===== src/rtl/start_fsm_if.sv =====
// Handshake bundle between the convolution start sequencer and its controller.
// En comes from the controller; CLR and start go back out to the datapath.
interface start_fsm_if;
   logic En;
   logic CLR;
   logic start;

   modport master (output En, input CLR, input start);
   modport slave  (input En, output CLR, output start);
endinterface


===== src/rtl/start_fsm.sv =====
// Start sequencer for the convolution engine: clear pulse, start pulse, then run,
// repeating every RESTART_PERIOD cycles while En stays high.
//
// state   | meaning
// --------+----------------------------------------------------------
// S_IDLE  | disabled, outputs low, waiting for En
// S_CLEAR | CLR high for CLR_CYCLES cycles
// S_START | start high for START_CYCLES cycles
// S_RUN   | datapath computing; re-sequence after RESTART_PERIOD (0 = never)
module start_fsm #(
   parameter int unsigned CLR_CYCLES     = 1,
   parameter int unsigned START_CYCLES   = 1,
   parameter int unsigned RESTART_PERIOD = 16
) (
   input  logic         clk,
   input  logic         rst_n,
   start_fsm_if.slave   io_seq
);

   typedef enum logic [1:0] {
      S_IDLE,
      S_CLEAR,
      S_START,
      S_RUN
   } state_t;

   localparam logic [15:0] CLR_TC   = 16'(CLR_CYCLES - 1);
   localparam logic [15:0] START_TC = 16'(START_CYCLES - 1);
   localparam logic [15:0] RUN_TC   = (RESTART_PERIOD == 0) ? 16'd0 : 16'(RESTART_PERIOD - 1);
   localparam logic        RUN_REPEATS = (RESTART_PERIOD != 0);

   state_t      r_state;
   state_t      w_next;
   logic [15:0] r_cnt;
   logic [15:0] w_cnt_next;
   logic        r_clr;
   logic        r_start;

   always_comb begin
      w_next     = r_state;
      w_cnt_next = r_cnt + 16'd1;
      if (!io_seq.En) begin
         w_next = S_IDLE;
      end else begin
         case (r_state)
            S_IDLE:  w_next = S_CLEAR;
            S_CLEAR: if (r_cnt == CLR_TC)   w_next = S_START;
            S_START: if (r_cnt == START_TC) w_next = S_RUN;
            S_RUN:   if (RUN_REPEATS && (r_cnt == RUN_TC)) w_next = S_CLEAR;
            default: w_next = S_IDLE;
         endcase
      end
      // With no restart the RUN count is meaningless, so freeze it rather than let it wrap.
      if (w_next != r_state || w_next == S_IDLE) begin
         w_cnt_next = '0;
      end else if (w_next == S_RUN && !RUN_REPEATS) begin
         w_cnt_next = r_cnt;
      end
   end

   always_ff @(posedge clk or negedge rst_n) begin
      if (!rst_n) begin
         r_state <= S_IDLE;
         r_cnt   <= '0;
         r_clr   <= 1'b0;
         r_start <= 1'b0;
      end else begin
         r_state <= w_next;
         r_cnt   <= w_cnt_next;
         r_clr   <= (w_next == S_CLEAR);
         r_start <= (w_next == S_START);
      end
   end

   assign io_seq.CLR   = r_clr;
   assign io_seq.start = r_start;

endmodule


===== src/flat_wrapper.sv =====
// flat-port wrapper written by rule: the top's interface ports become plain ports
module start_fsm_flat 
#(
   parameter int unsigned CLR_CYCLES     = 1,
   parameter int unsigned START_CYCLES   = 1,
   parameter int unsigned RESTART_PERIOD = 16
)
  (clk, rst_n, io_seq_En, io_seq_CLR, io_seq_start);
  start_fsm_if io_seq_i ();
  input  logic clk;
  input  logic rst_n;
  input wire logic [$bits(io_seq_i.En)-1:0] io_seq_En;
  output wire logic [$bits(io_seq_i.CLR)-1:0] io_seq_CLR;
  output wire logic [$bits(io_seq_i.start)-1:0] io_seq_start;
  assign io_seq_i.En = io_seq_En;
  assign io_seq_CLR = io_seq_i.CLR;
  assign io_seq_start = io_seq_i.start;
  start_fsm #(.CLR_CYCLES(CLR_CYCLES), .START_CYCLES(START_CYCLES), .RESTART_PERIOD(RESTART_PERIOD)) u_core (.clk(clk), .rst_n(rst_n), .io_seq(io_seq_i));
endmodule

===== config.mk =====
export PLATFORM = asap7
export DESIGN_NAME = start_fsm_flat
export DESIGN_NICKNAME = d
export VERILOG_FILES = /design/src/rtl/start_fsm_if.sv /design/src/rtl/start_fsm.sv /design/src/flat_wrapper.sv
export SDC_FILE = /design/constraint.sdc
export NUM_CORES = 1
export LEC_CHECK = 0
export ABC_CLOCK_PERIOD_IN_PS = 320
export BUFFER_PORTS_ARGS = -buffer_cell BUFx2_ASAP7_75t_R
export CAP_MARGIN = 20
export CORE_MARGIN = 1
export CORE_UTILIZATION = 55
export CORNER = TC
export CTS_CLUSTER_SIZE = 16
export DETAILED_ROUTE_END_ITERATION = 16
export PLACE_DENSITY = 0.74
export SYNTH_ARGS = -nofsm -noshare
export SYNTH_HDL_FRONTEND = slang
export SYNTH_SLANG_ARGS = --single-unit
export TNS_END_PERCENT = 50

===== constraint.sdc =====
# times in ps, capacitances in fF
create_clock -name clk -period 320 [get_ports clk]
set_clock_uncertainty 20 [all_clocks]
set_input_delay 16 -clock clk [delete_from_list [all_inputs] [get_ports clk]]
set_output_delay 16 -clock clk [all_outputs]
set_load 1 [all_outputs]

==> results of run 1 <==
-- cell usage in the layout (no fill, tap or decap), types with 3 or more instances in the layout --
cell type,count
INVx1,6
AND4x1,6
OA211x2,11
OR4x1,3
BUFx3,5
OR2x2,7
AOI21x1,3
OA21x2,5
NAND2x1,3
BUFx2,14
XOR2x2,4
OR3x1,9
TIEHIx1,20
OAI21x1,8
DFFASRHQNx1,20
-- final cells by class --
class	count	share of cell area, %
repair buffers	16	6.67
clock buffers	4	2.12
multi-input cells	66	38.3
tie cells	20	4.71
well taps	38	5.97
flip-flops and latches	20	40.8
inverters	6	1.41
-- routing by layer --
metal | vias up | share of wire (%)
M3 | 47 | 54
M7 | - | 0
M2 | 588 | 38
M5 | 0 | 1.2
M6 | 0 | 0
M4 | 6 | 6.2
M1 | 404 | -
-- worst reg2reg max path: stages, from the launching register on --
cell and delay (ps):
DFFASRHQNx1 83, OR4x1 45, OR4x1 76, XOR2x2 53, OA21x2 21
-- registers in the layout, summed over array words and instances, names as in the netlist --
| register | cells |
|---|---|
| u_core.r_cnt | 16 |
| u_core.io_seq.CLR | 1 |
| u_core.io_seq.start | 1 |
| u_core.r_state | 2 |
-- through the flow --
stage	setup WS [ps]	total power (W)	hold WS (ps)	area (sq um)	instances
floorplan	25.3	0.0000574	-25.2	16.3	117
global placement	17.6	0.0000606	11.3	17.7	159
detailed placement	14.0	0.0000608	11.5	17.7	159
CTS	7.51	0.000104	1.15	18.6	170
global route	2.40	0.000107	2.36	18.6	170
finish	5.67	0.000103	-0.782	18.6	170
-- cells by family (layout without fill, tap and decap cells) --
kind of cell	count (synthesis)	count (layout)	synth area share (%)
compound gates	28	28	20.4
xor+xnor	4	4	4.14
buf+inv	11	26	4.89
flops	20	20	48.9
other cells	1	20	0.282
simple gates	34	34	21.4
-- timing repair --
action | 4_1_cts | 5_1_grt
gates resized for setup | 0 | 0
setup buffers | 0 | 0
endpoints found under the setup margin | 0 | 0
hold buffers | 7 | 0
endpoints found under the hold margin | 24 | 0
-- worst min-delay path by stage --
stage	to	slack, ps	cells past startpoint
floorplan	u_core.io_seq.CLR	-25	0
global placement	u_core.io_seq.start	11	1
detailed placement	u_core.io_seq.start	12	1
CTS	u_core.r_cnt[3]	1	4
global route	u_core.r_state[0]	2	4
finish	u_core.r_state[0]	-0.8	4
-- power groups by stage --
stage / Combinational, W / Clock [W] / Sequential, W
4_1_cts: 0.0000147 / 0.0000432 / 0.0000462
5_1_grt: 0.0000155 / 0.0000455 / 0.0000463
6_report: 0.0000147 / 0.0000426 / 0.0000462
2_1_floorplan: 0.00000984 / 0 / 0.0000476
3_5_place_dp: 0.0000130 / 0 / 0.0000478
3_3_place_gp: 0.0000128 / 0 / 0.0000477
==> flow_metrics.py, run 1 <==
metrics = {
    "placed_design": {
        "finalWeightedCongestion": 0.479,
        "port_buffers": 4,
        "hpwl_um": 173,
    },
    "drt": {
        "detailroute.wirelength.m3_um": 129,
        "finalWirelength_um": 241,
        "detailedRoute.firstPassIterationCount": 4,
        "drtIter0Drc": 8,
        "wl_per_cell_um": 1.42,
        "m2_length_um": 91,
        "detail-route-antenna-nets": 0,
        "route.m4.wl_um": 15,
        "via_per_inst": 6.15,
        "detail_route.drc_violations": 0,
        "via_count": 1045,
    },
    "layout": {
        "areaGrowthSynthToFinish_pct": 19.8,
        "total_area_of_multi_input_combinational_cells_sq_um": 7.12,
        "register_area_sq_um": 7.58,
        "fin_nets": 136,
        "filler_cell_count": 145,
        "final_util_pct": 69.1,
        "post_route_cells_drive_above_1_share_pct": 35.6,
        "antenna_cells": 0,
    },
    "sta": {
        "fin_setup_tns_ps": 0,
        "post-route-period-util_pct": 98.2,
        "worst_pin_slew_ps": 109,
        "setup_viol": 0,
        "timing.hold.ws_ps": -0.782,
        "fmaxAchievable_ghz": 3.18,
        "post-route-min-period_ps": 314,
        "finalMaxSlewViolations": 0,
        "grt_setup_unrepaired": "false",
        "headroom_to_the_max_slew_limit_pct": 65.8,
        "finalHoldViolCount": 2,
    },
    "worst_setup_path": {
        "critPathLaunch": "u_core.r_cnt[5]",
        "rr_worst_depth": 4,
        "timing.critical_path.to_type": "flop",
        "arrival_ps": 325,
        "cp_num_cells": 4,
        "cp.buffers_inverters": 0,
        "crit_type": "flop to flop",
        "worst_r2r_end": "u_core.r_cnt[10]",
        "most_used_cell_cp": "OR4x1",
        "slowest_delay_ps": 83,
        "startpoint_type": "flop",
        "timing.critical_path.cells": "OR4x1, OR4x1, XOR2x2, OA21x2",
        "timing.critical_path.max_delay_family": "simple AND/OR/NAND/NOR gates",
        "critical_path_peak_fanout": 12,
        "reg2reg_setup_slack_ps": 6,
        "r2r-start": "u_core.r_cnt[5]",
        "cp.required_ps": 330,
        "termination_of_the_worst_setup_path": "u_core.r_cnt[10]",
        "cpMaxStageDelayCell": "DFFASRHQNx1",
    },
    "power": {
        "power.leakage_nw": 13.6,
        "pwr-share-comb_pct": 14.2,
        "worst_supply_voltage_drop_on_vdd_mv": 3.59,
        "p_int_w": 0.0000705,
        "relative_contribution_of_the_clock_network_to_total_power_pct": 41.2,
        "switching_power_w": 0.0000329,
        "p_sw_share_pct": 31.8,
        "power_density_nw_per_um2": 5570,
        "p_seq_share_pct": 44.7,
    },
    "yosys": {
        "yosys.area.top_type_share_pct": 48.9,
        "seq_area_frac_synth_pct": 48.9,
        "synthTopCellsByCount": "DFFASRHQNx1 (20), OA211x2 (11), OR3x1 (9)",
        "post_synth_instance_area_sq_um": 15.5,
        "yosys_most_used_dff": "DFFASRHQNx1",
        "ys_ff_latch": 20,
        "synth_area_leader_cell": "DFFASRHQNx1",
        "synth.area.top_cells": "DFFASRHQNx1 (49%), OA211x2 (8.3%), OAI21x1 (6.0%)",
        "synth.lib_cells_used.distinct": 24,
        "per_instance_average_area_after_synthesis_sq_um": 0.158,
        "post_synth_inst_count": 98,
        "synth_most_common_cell": "DFFASRHQNx1",
        "yosysWarningCount": 1,
        "synth-async-reset-ratio_pct": 100,
    },
    "global_route": {
        "top_usage_layer": "M2",
        "groute.layer.m3.usage_pct": 13.1,
        "first_global_vias": 984,
        "global_route.usage.m2_pct": 13.4,
        "grt_max_degree": 21,
        "track_usage_pct": 6.08,
        "total_congestion_overflow": 0,
        "groute.layer.m4.usage_pct": 1.54,
        "wire_length_of_the_first_global_routing_pass_um": 417,
    },
    "clocking": {
        "insertion_delay_ps": 46,
        "clockBufferDepth": 2,
        "tritoncts_num_sinks": 20,
        "cts.htree.levels": 1,
        "num_cts_buffers": 3,
        "tritoncts": "done",
        "root_buffer": "BUFx2",
        "clock_pin_slew_on_the_worst_setup_and_hold_paths_ps": 35,
    },
    "die": {
        "die_height_um": 7.31,
        "rows": 19,
        "fp.dieArea_sq_um": 53.4,
        "core_region_area_sq_um": 26.9,
        "horiz_die_dim_um": 7.31,
        "ioPinCount": 5,
        "initial_core_util_pct": 57.7,
    },
    "min_path": {
        "timing.hold.worst.class": "input pin to asynchronous set/reset pin",
    },
    "status": {
        "failed_checks": "hold timing",
        "status": "complete, but fails checks",
    },
    "job": {
        "drv_cap": 0,
    },
}
Power figures use the tool's default switching activity.
==> run 2, diff against run 1 <==
--- a/config.mk
+++ b/config.mk
@@ -6,7 +6,7 @@
 export NUM_CORES = 1
 export LEC_CHECK = 0
 export ABC_CLOCK_PERIOD_IN_PS = 320
-export BUFFER_PORTS_ARGS = -buffer_cell BUFx2_ASAP7_75t_R
+export BUFFER_PORTS_ARGS = -buffer_cell BUFx4_ASAP7_75t_R
 export CAP_MARGIN = 20
 export CORE_MARGIN = 1
 export CORE_UTILIZATION = 55
==> run 2 against run 1 <==
Compared with the run above:
- non-clock buffer count is 2 lower
- cell area hardly changed
- critical endpoint unchanged
- clock power is 2% lower
- the run now ends clean
- sequential cell count stayed put
- clock-buffer cell count stayed put
- utilization is 0.054 points lower
- sequential power hardly changed
- first-iteration DRC count is 140% higher
- cell count is 1.2% lower
- power is 0.51% lower
- sequential share of layout area hardly changed
==> flow_metrics.py, run 2 (synthesis results as in run 1) <==
metrics = {
    "worst_setup_path": {
        "crit_type": "flop to flop",
        "critical_path_peak_fanout": 12,
        "timing.critical_path.to_type": "flop",
        "timing.critical_path.cells": "OR4x1, OR4x2, XOR2x2, OA21x2",
        "cpMaxStageDelayCell": "DFFASRHQNx1",
        "arrival_ps": 322,
        "cp.required_ps": 334,
        "slowest_delay_ps": 83,
        "startpoint_type": "flop",
    },
    "global_route": {
        "groute.layer.m3.usage_pct": 12.5,
        "grt_max_degree": 21,
        "global_route.usage.m2_pct": 12.8,
        "total_congestion_overflow": 0,
        "groute.layer.m4.usage_pct": 1.46,
        "track_usage_pct": 5.86,
        "top_usage_layer": "M2",
        "wire_length_of_the_first_global_routing_pass_um": 400,
        "first_global_vias": 959,
    },
    "drt": {
        "detail-route-antenna-nets": 0,
        "drtIter0Drc": 19,
        "finalWirelength_um": 235,
        "detail_route.drc_violations": 0,
        "via_per_inst": 6.19,
        "wl_per_cell_um": 1.40,
        "via_count": 1040,
        "detailedRoute.firstPassIterationCount": 2,
    },
    "sta": {
        "finalMaxSlewViolations": 0,
        "fmaxAchievable_ghz": 3.25,
        "fin_setup_tns_ps": 0,
        "finalHoldViolCount": 0,
        "post-route-period-util_pct": 96.3,
        "setup_viol": 0,
        "headroom_to_the_max_slew_limit_pct": 64.8,
        "timing.final.ws_setup_ps": 12.0,
        "post-route-min-period_ps": 308,
        "worst_pin_slew_ps": 113,
        "grt_setup_unrepaired": "false",
    },
    "clocking": {
        "clockBufferDepth": 2,
        "tritoncts_num_sinks": 20,
        "insertion_delay_ps": 46,
        "num_cts_buffers": 3,
        "tritoncts": "done",
        "clock_pin_slew_on_the_worst_setup_and_hold_paths_ps": 34,
        "cts.htree.levels": 1,
        "root_buffer": "BUFx2",
    },
    "die": {
        "horiz_die_dim_um": 7.31,
        "rows": 19,
        "ioPinCount": 5,
        "die_height_um": 7.31,
        "fp.dieArea_sq_um": 53.4,
        "core_region_area_sq_um": 26.9,
        "initial_core_util_pct": 57.7,
    },
    "layout": {
        "reg.largest.list": "u_core.r_cnt: 16 flops, u_core.r_state: 2 flops",
        "fin_nets": 134,
        "filler_cell_count": 148,
        "post_route_cells_drive_above_1_share_pct": 35.4,
        "areaGrowthSynthToFinish_pct": 19.8,
        "largest_register_ff_count": 16,
        "max_flop_register": "u_core.r_cnt",
        "layout.cells.most_common_list": "DFFASRHQNx1 (20), TIEHIx1 (20), OA211x2 (11)",
        "antenna_cells": 0,
    },
    "placed_design": {
        "port_buffers": 4,
        "place_ws_ps": -7.71,
        "hpwl_um": 163,
        "finalWeightedCongestion": 0.479,
    },
    "min_path": {
        "timing.hold.worst.class": "input pin to flop",
    },
    "job": {
        "drv_cap": 0,
    },
    "power": {
        "worst_supply_voltage_drop_on_vdd_mv": 3.41,
        "power.leakage_nw": 13.7,
        "power_density_nw_per_um2": 5540,
    },
    "status": {
        "status": "finished clean",
    },
}
[run 2: what timing repair did]
action | 4_1_cts | 5_1_grt
hold buffers | 5 | 0
gates cloned | 0 | 0
pin swaps | 0 | 0
hold endpoints to repair | 24 | 0
gates resized for setup | 1 | 0
setup buffers | 0 | 1
endpoints found under the setup margin | 5 | 2
[run 2: final timing paths]
path                                 start                end  slack, ps  cells past startpoint
max                        u_core.r_cnt[1]   u_core.r_cnt[10]         12                      4
min                              io_seq_En  u_core.io_seq.CLR          5                      4
max reg2reg                u_core.r_cnt[1]   u_core.r_cnt[10]         12                      4
min reg2reg                u_core.r_cnt[0]    u_core.r_cnt[0]         69                      2
max in group asynchronous            rst_n   u_core.r_cnt[13]        247                      4
min in group asynchronous            rst_n    u_core.r_cnt[3]          7                      4
[run 2: cell type report]
cell class,count,area [sq um],area share (%)
clock buffers,4,0.394,2.12
inverters,6,0.262,1.41
multi-input cells,66,7.13,38.4
flip-flops and latches,20,7.58,40.8
well taps,38,1.11,5.97
tie cells,20,0.875,4.71
repair buffers,14,1.21,6.52
[run 2: layer usage]
layer / wire [um] / vias up
M1: - / 400
M2: 87 / 594
M3: 129 / 42
M4: 15 / 4
M5: 2 / 0
M6: 0 / 0
M7: 0 / -
[run 2: metrics by stage]
stage	utilization [%]	cell area (sq um)	hold WS, ps	std cells	total power [W]
2_1_floorplan	-	16.3	-25.2	117	0.0000574
4_1_cts	68.7	18.5	3.68	167	0.000104
3_3_place_gp	65.9	17.7	6.14	158	0.0000613
3_5_place_dp	65.9	17.7	5.96	158	0.0000615
5_1_grt	69.1	18.6	3.56	168	0.000106
6_report	69.1	18.6	4.74	168	0.000103
[run 2: where the power goes]
part / total (W) / leakage [nW] / switching, W / internal, W
combinational: 0.0000148 / 10.4 / 0.00000881 / 0.00000597
clock: 0.0000419 / 0.443 / 0.0000217 / 0.0000201
sequential: 0.0000462 / 2.89 / 0.00000154 / 0.0000447
[run 2: critical path, delay by kind of cell (launching register included)]
kind	cells	cell delay (ps)
xor+xnor	1	44
simple gates	2	126
compound gates	1	21
flops	1	83
==> run 3, diff against run 2 <==
--- a/config.mk
+++ b/config.mk
@@ -5,15 +5,15 @@
 export SDC_FILE = /design/constraint.sdc
 export NUM_CORES = 1
 export LEC_CHECK = 0
+export ABC_AREA = 1
 export ABC_CLOCK_PERIOD_IN_PS = 320
 export BUFFER_PORTS_ARGS = -buffer_cell BUFx4_ASAP7_75t_R
 export CAP_MARGIN = 20
 export CORE_MARGIN = 1
-export CORE_UTILIZATION = 55
+export CORE_UTILIZATION = 35
 export CORNER = TC
 export CTS_CLUSTER_SIZE = 16
 export DETAILED_ROUTE_END_ITERATION = 16
-export PLACE_DENSITY = 0.74
 export SYNTH_ARGS = -nofsm -noshare
 export SYNTH_HDL_FRONTEND = slang
 export SYNTH_SLANG_ARGS = --single-unit
==> run 3 against run 2 <==
Compared with the run above:
- power grew 10%
- maximum frequency shrank 1.7%
- wire length grew 12%
- via count grew 4.2%
- register-to-register slack lost 5 ps
- critical path type unchanged
==> flow_metrics.py, run 3 <==
metrics = {
    "status": {
        "status": "finished clean",
    },
    "clocking": {
        "clockBufferDepth": 2,
        "num_cts_buffers": 3,
        "root_buffer": "BUFx2",
        "insertion_delay_ps": 48,
        "clock_pin_slew_on_the_worst_setup_and_hold_paths_ps": 38,
        "cts.htree.levels": 1,
        "tritoncts_num_sinks": 20,
        "tritoncts": "done",
    },
    "worst_setup_path": {
        "arrival_ps": 322,
        "cp.buffers_inverters": 1,
        "timing.critical_path.max_delay_family": "simple AND/OR/NAND/NOR gates",
        "cp_num_cells": 10,
        "cp.required_ps": 329,
        "critPathLaunch": "u_core.r_cnt[1]",
        "critical_path_peak_fanout": 16,
        "termination_of_the_worst_setup_path": "u_core.r_cnt[10]",
        "crit_type": "flop to flop",
        "timing.critical_path.to_type": "flop",
        "cpMaxStageDelayCell": "DFFASRHQNx1",
        "slowest_delay_ps": 85,
        "rr_worst_depth": 10,
        "startpoint_type": "flop",
        "timing.critical_path.cells": "NAND2x1, NOR2x1, NAND2x2, NOR2x2, NAND2x2, NAND2x1, NOR2x1, OAI21x1, BUFx10, AOI21x1",
        "reg2reg_setup_slack_ps": 7,
        "r2r-start": "u_core.r_cnt[1]",
        "worst_r2r_end": "u_core.r_cnt[10]",
    },
    "die": {
        "core_region_area_sq_um": 51.2,
        "die_height_um": 9.34,
        "rows": 26,
        "horiz_die_dim_um": 9.34,
        "ioPinCount": 5,
        "fp.dieArea_sq_um": 87.3,
        "initial_core_util_pct": 36.9,
    },
    "global_route": {
        "wire_length_of_the_first_global_routing_pass_um": 470,
        "grt_max_degree": 21,
        "total_congestion_overflow": 0,
        "track_usage_pct": 4.22,
        "first_global_vias": 1115,
    },
    "yosys": {
        "synthAdderAreaFrac_pct": 0,
        "synth_comb_area_leader": "simple AND/OR/NAND/NOR gates",
        "seq_area_frac_synth_pct": 40.2,
        "synthTopCellsByCount": "INVx1 (21), DFFASRHQNx1 (20), NOR2x1 (17)",
        "post_synth_instance_area_sq_um": 18.9,
        "synth.area.top_cells": "DFFASRHQNx1 (40%), NOR2x1 (7.9%), NAND3x1 (6.8%)",
        "share_of_synthesized_cell_area_in_and_or_nand_and_nor_gates_pct": 35.1,
        "synth_compound_gate_area_share_pct": 8.58,
        "per_instance_average_area_after_synthesis_sq_um": 0.150,
        "synth_xor_xnor_area_share_pct": 8.50,
        "synth-async-reset-ratio_pct": 100,
        "yosys_most_used_dff": "DFFASRHQNx1",
        "yosysWarningCount": 1,
        "yosys.area.top_type_share_pct": 40.2,
        "post_synth_inst_count": 126,
        "synth.lib_cells_used.distinct": 22,
        "ys_ff_latch": 20,
        "synth_most_common_cell": "INVx1",
        "synth_area_leader_cell": "DFFASRHQNx1",
    },
    "layout": {
        "largest_register_ff_count": 16,
        "antenna_cells": 0,
        "post_route_cells_drive_above_1_share_pct": 30.2,
        "reg.largest.list": "u_core.r_cnt: 16 flops, u_core.r_state: 2 flops",
        "layout_commonest_cell": "INVx1",
        "final_area_sq_um": 22.6,
        "max_flop_register": "u_core.r_cnt",
        "layout.cells.most_common_list": "INVx1 (21), DFFASRHQNx1 (20), TIEHIx1 (20)",
        "areaGrowthSynthToFinish_pct": 19.7,
        "fin_nets": 166,
    },
    "drt": {
        "drtIter0Drc": 12,
        "via_per_inst": 5.07,
        "via_count": 1084,
        "wl_per_cell_um": 1.23,
        "detailedRoute.firstPassIterationCount": 2,
        "finalWirelength_um": 263,
        "detail-route-antenna-nets": 0,
        "detail_route.drc_violations": 0,
    },
    "placed_design": {
        "hpwl_um": 206,
        "finalWeightedCongestion": 0.509,
        "post_dp_cell_area_sq_um": 21.8,
        "port_buffers": 4,
    },
    "job": {
        "drv_cap": 0,
    },
    "sta": {
        "setup_viol": 0,
        "finalHoldViolCount": 0,
        "fmaxAchievable_ghz": 3.19,
        "headroom_to_the_max_slew_limit_pct": 72.3,
        "finalMaxSlewViolations": 0,
        "worst_pin_slew_ps": 88.7,
        "post-route-min-period_ps": 313,
        "grt_setup_unrepaired": "true",
        "post-route-period-util_pct": 97.9,
    },
    "power": {
        "power.leakage_nw": 15.3,
        "worst_supply_voltage_drop_on_vdd_mv": 1.49,
        "power_density_nw_per_um2": 5020,
        "p_total_w": 0.000113,
    },
    "min_path": {
        "timing.hold.worst.class": "input pin to asynchronous set/reset pin",
    },
}
==> run 3: changes by cell type in the layout (fill, tap and decap cells not counted), moves of 7 or more <==
cell,previous run,this run
INVx1,6,21
NAND3x1,1,8
NOR2x1,1,16
NOR2x2,0,8
OA211x2,11,0
OR2x2,7,0
OR3x1,9,2
==> run 3: how the worst min path moves through the flow <==
stage / from / end / slack, ps / cells after the start
2_1_floorplan: rst_n / u_core.io_seq.CLR / -25 / 0
3_3_place_gp: rst_n / u_core.r_cnt[9] / 6 / 1
3_5_place_dp: rst_n / u_core.r_cnt[10] / 7 / 1
4_1_cts: rst_n / u_core.r_cnt[5] / 5 / 4
5_1_grt: rst_n / u_core.r_cnt[5] / 6 / 4
6_report: rst_n / u_core.r_cnt[5] / 5 / 4
==> run 3: cell families after synthesis <==
family,Yosys count
AOI/OAI and AO/OA,14
xor gates and xnor gates,10
buffers and inverters,24
DFF,20
other,1
and+or+nand+nor,57
==> run 3: repair_timing <==
action	CTS	global route
hold buffers	5	0
resized for setup	0	2
endpoints found under the setup margin	0	5
endpoints found under the hold margin	24	0
setup buffers	0	0
==> run 3: worst reg2reg max path, stage delays in order, from the launching register on <==
cell         delay (ps)
DFFASRHQNx1          85
NAND2x1              26
NOR2x1               19
NAND2x2              16
NOR2x2               15
NAND2x2              17
NAND2x1              12
NOR2x1               14
OAI21x1              13
BUFx10               31
AOI21x1              27
==> run 3: cell type report <==
cell class              instances  area (sq um)
fillers                       291          28.6
multi-input cells              81          9.90
flip-flops and latches         20          7.58
well taps                      52          1.52
repair buffers                 16          1.50
inverters                      21         0.919
tie cells                      20         0.875
clock buffers                   3         0.219
clock inverters                 1        0.0729
==> run 3: per-layer routing <==
layer | routed length, um | vias to the layer above | share of wire [%] | track usage, %
M7 | 0 | - | 0 | 0
M6 | 0 | 0 | 0 | 0
M5 | 9 | 0 | 3.4 | 1.96
M4 | 5 | 6 | 1.9 | 0.563
M3 | 148 | 18 | 56 | 9.08
M2 | 100 | 625 | 38 | 8.82
M1 | - | 435 | - | -
==> run 3: power by group <==
group	switching (W)	internal (W)
Sequential	0.00000276	0.0000465
Combinational	0.0000172	0.0000115
Clock	0.0000244	0.0000111
Total	0.0000444	0.0000690
==> run 3: metrics by stage <==
step                      hold slack, ps  instances  util (%)  TNS [ps]  setup slack (ps)
after CTS                           4.71        214      43.9         0              6.00
after global placement              6.48        205      42.6         0              15.6
after detailed placement            6.71        205      42.6         0              9.84
after floorplan                    -25.2        145         -         0              1.80
final                               5.22        214      44.1         0              6.77
after global routing                6.22        214      44.1    -0.717            -0.617
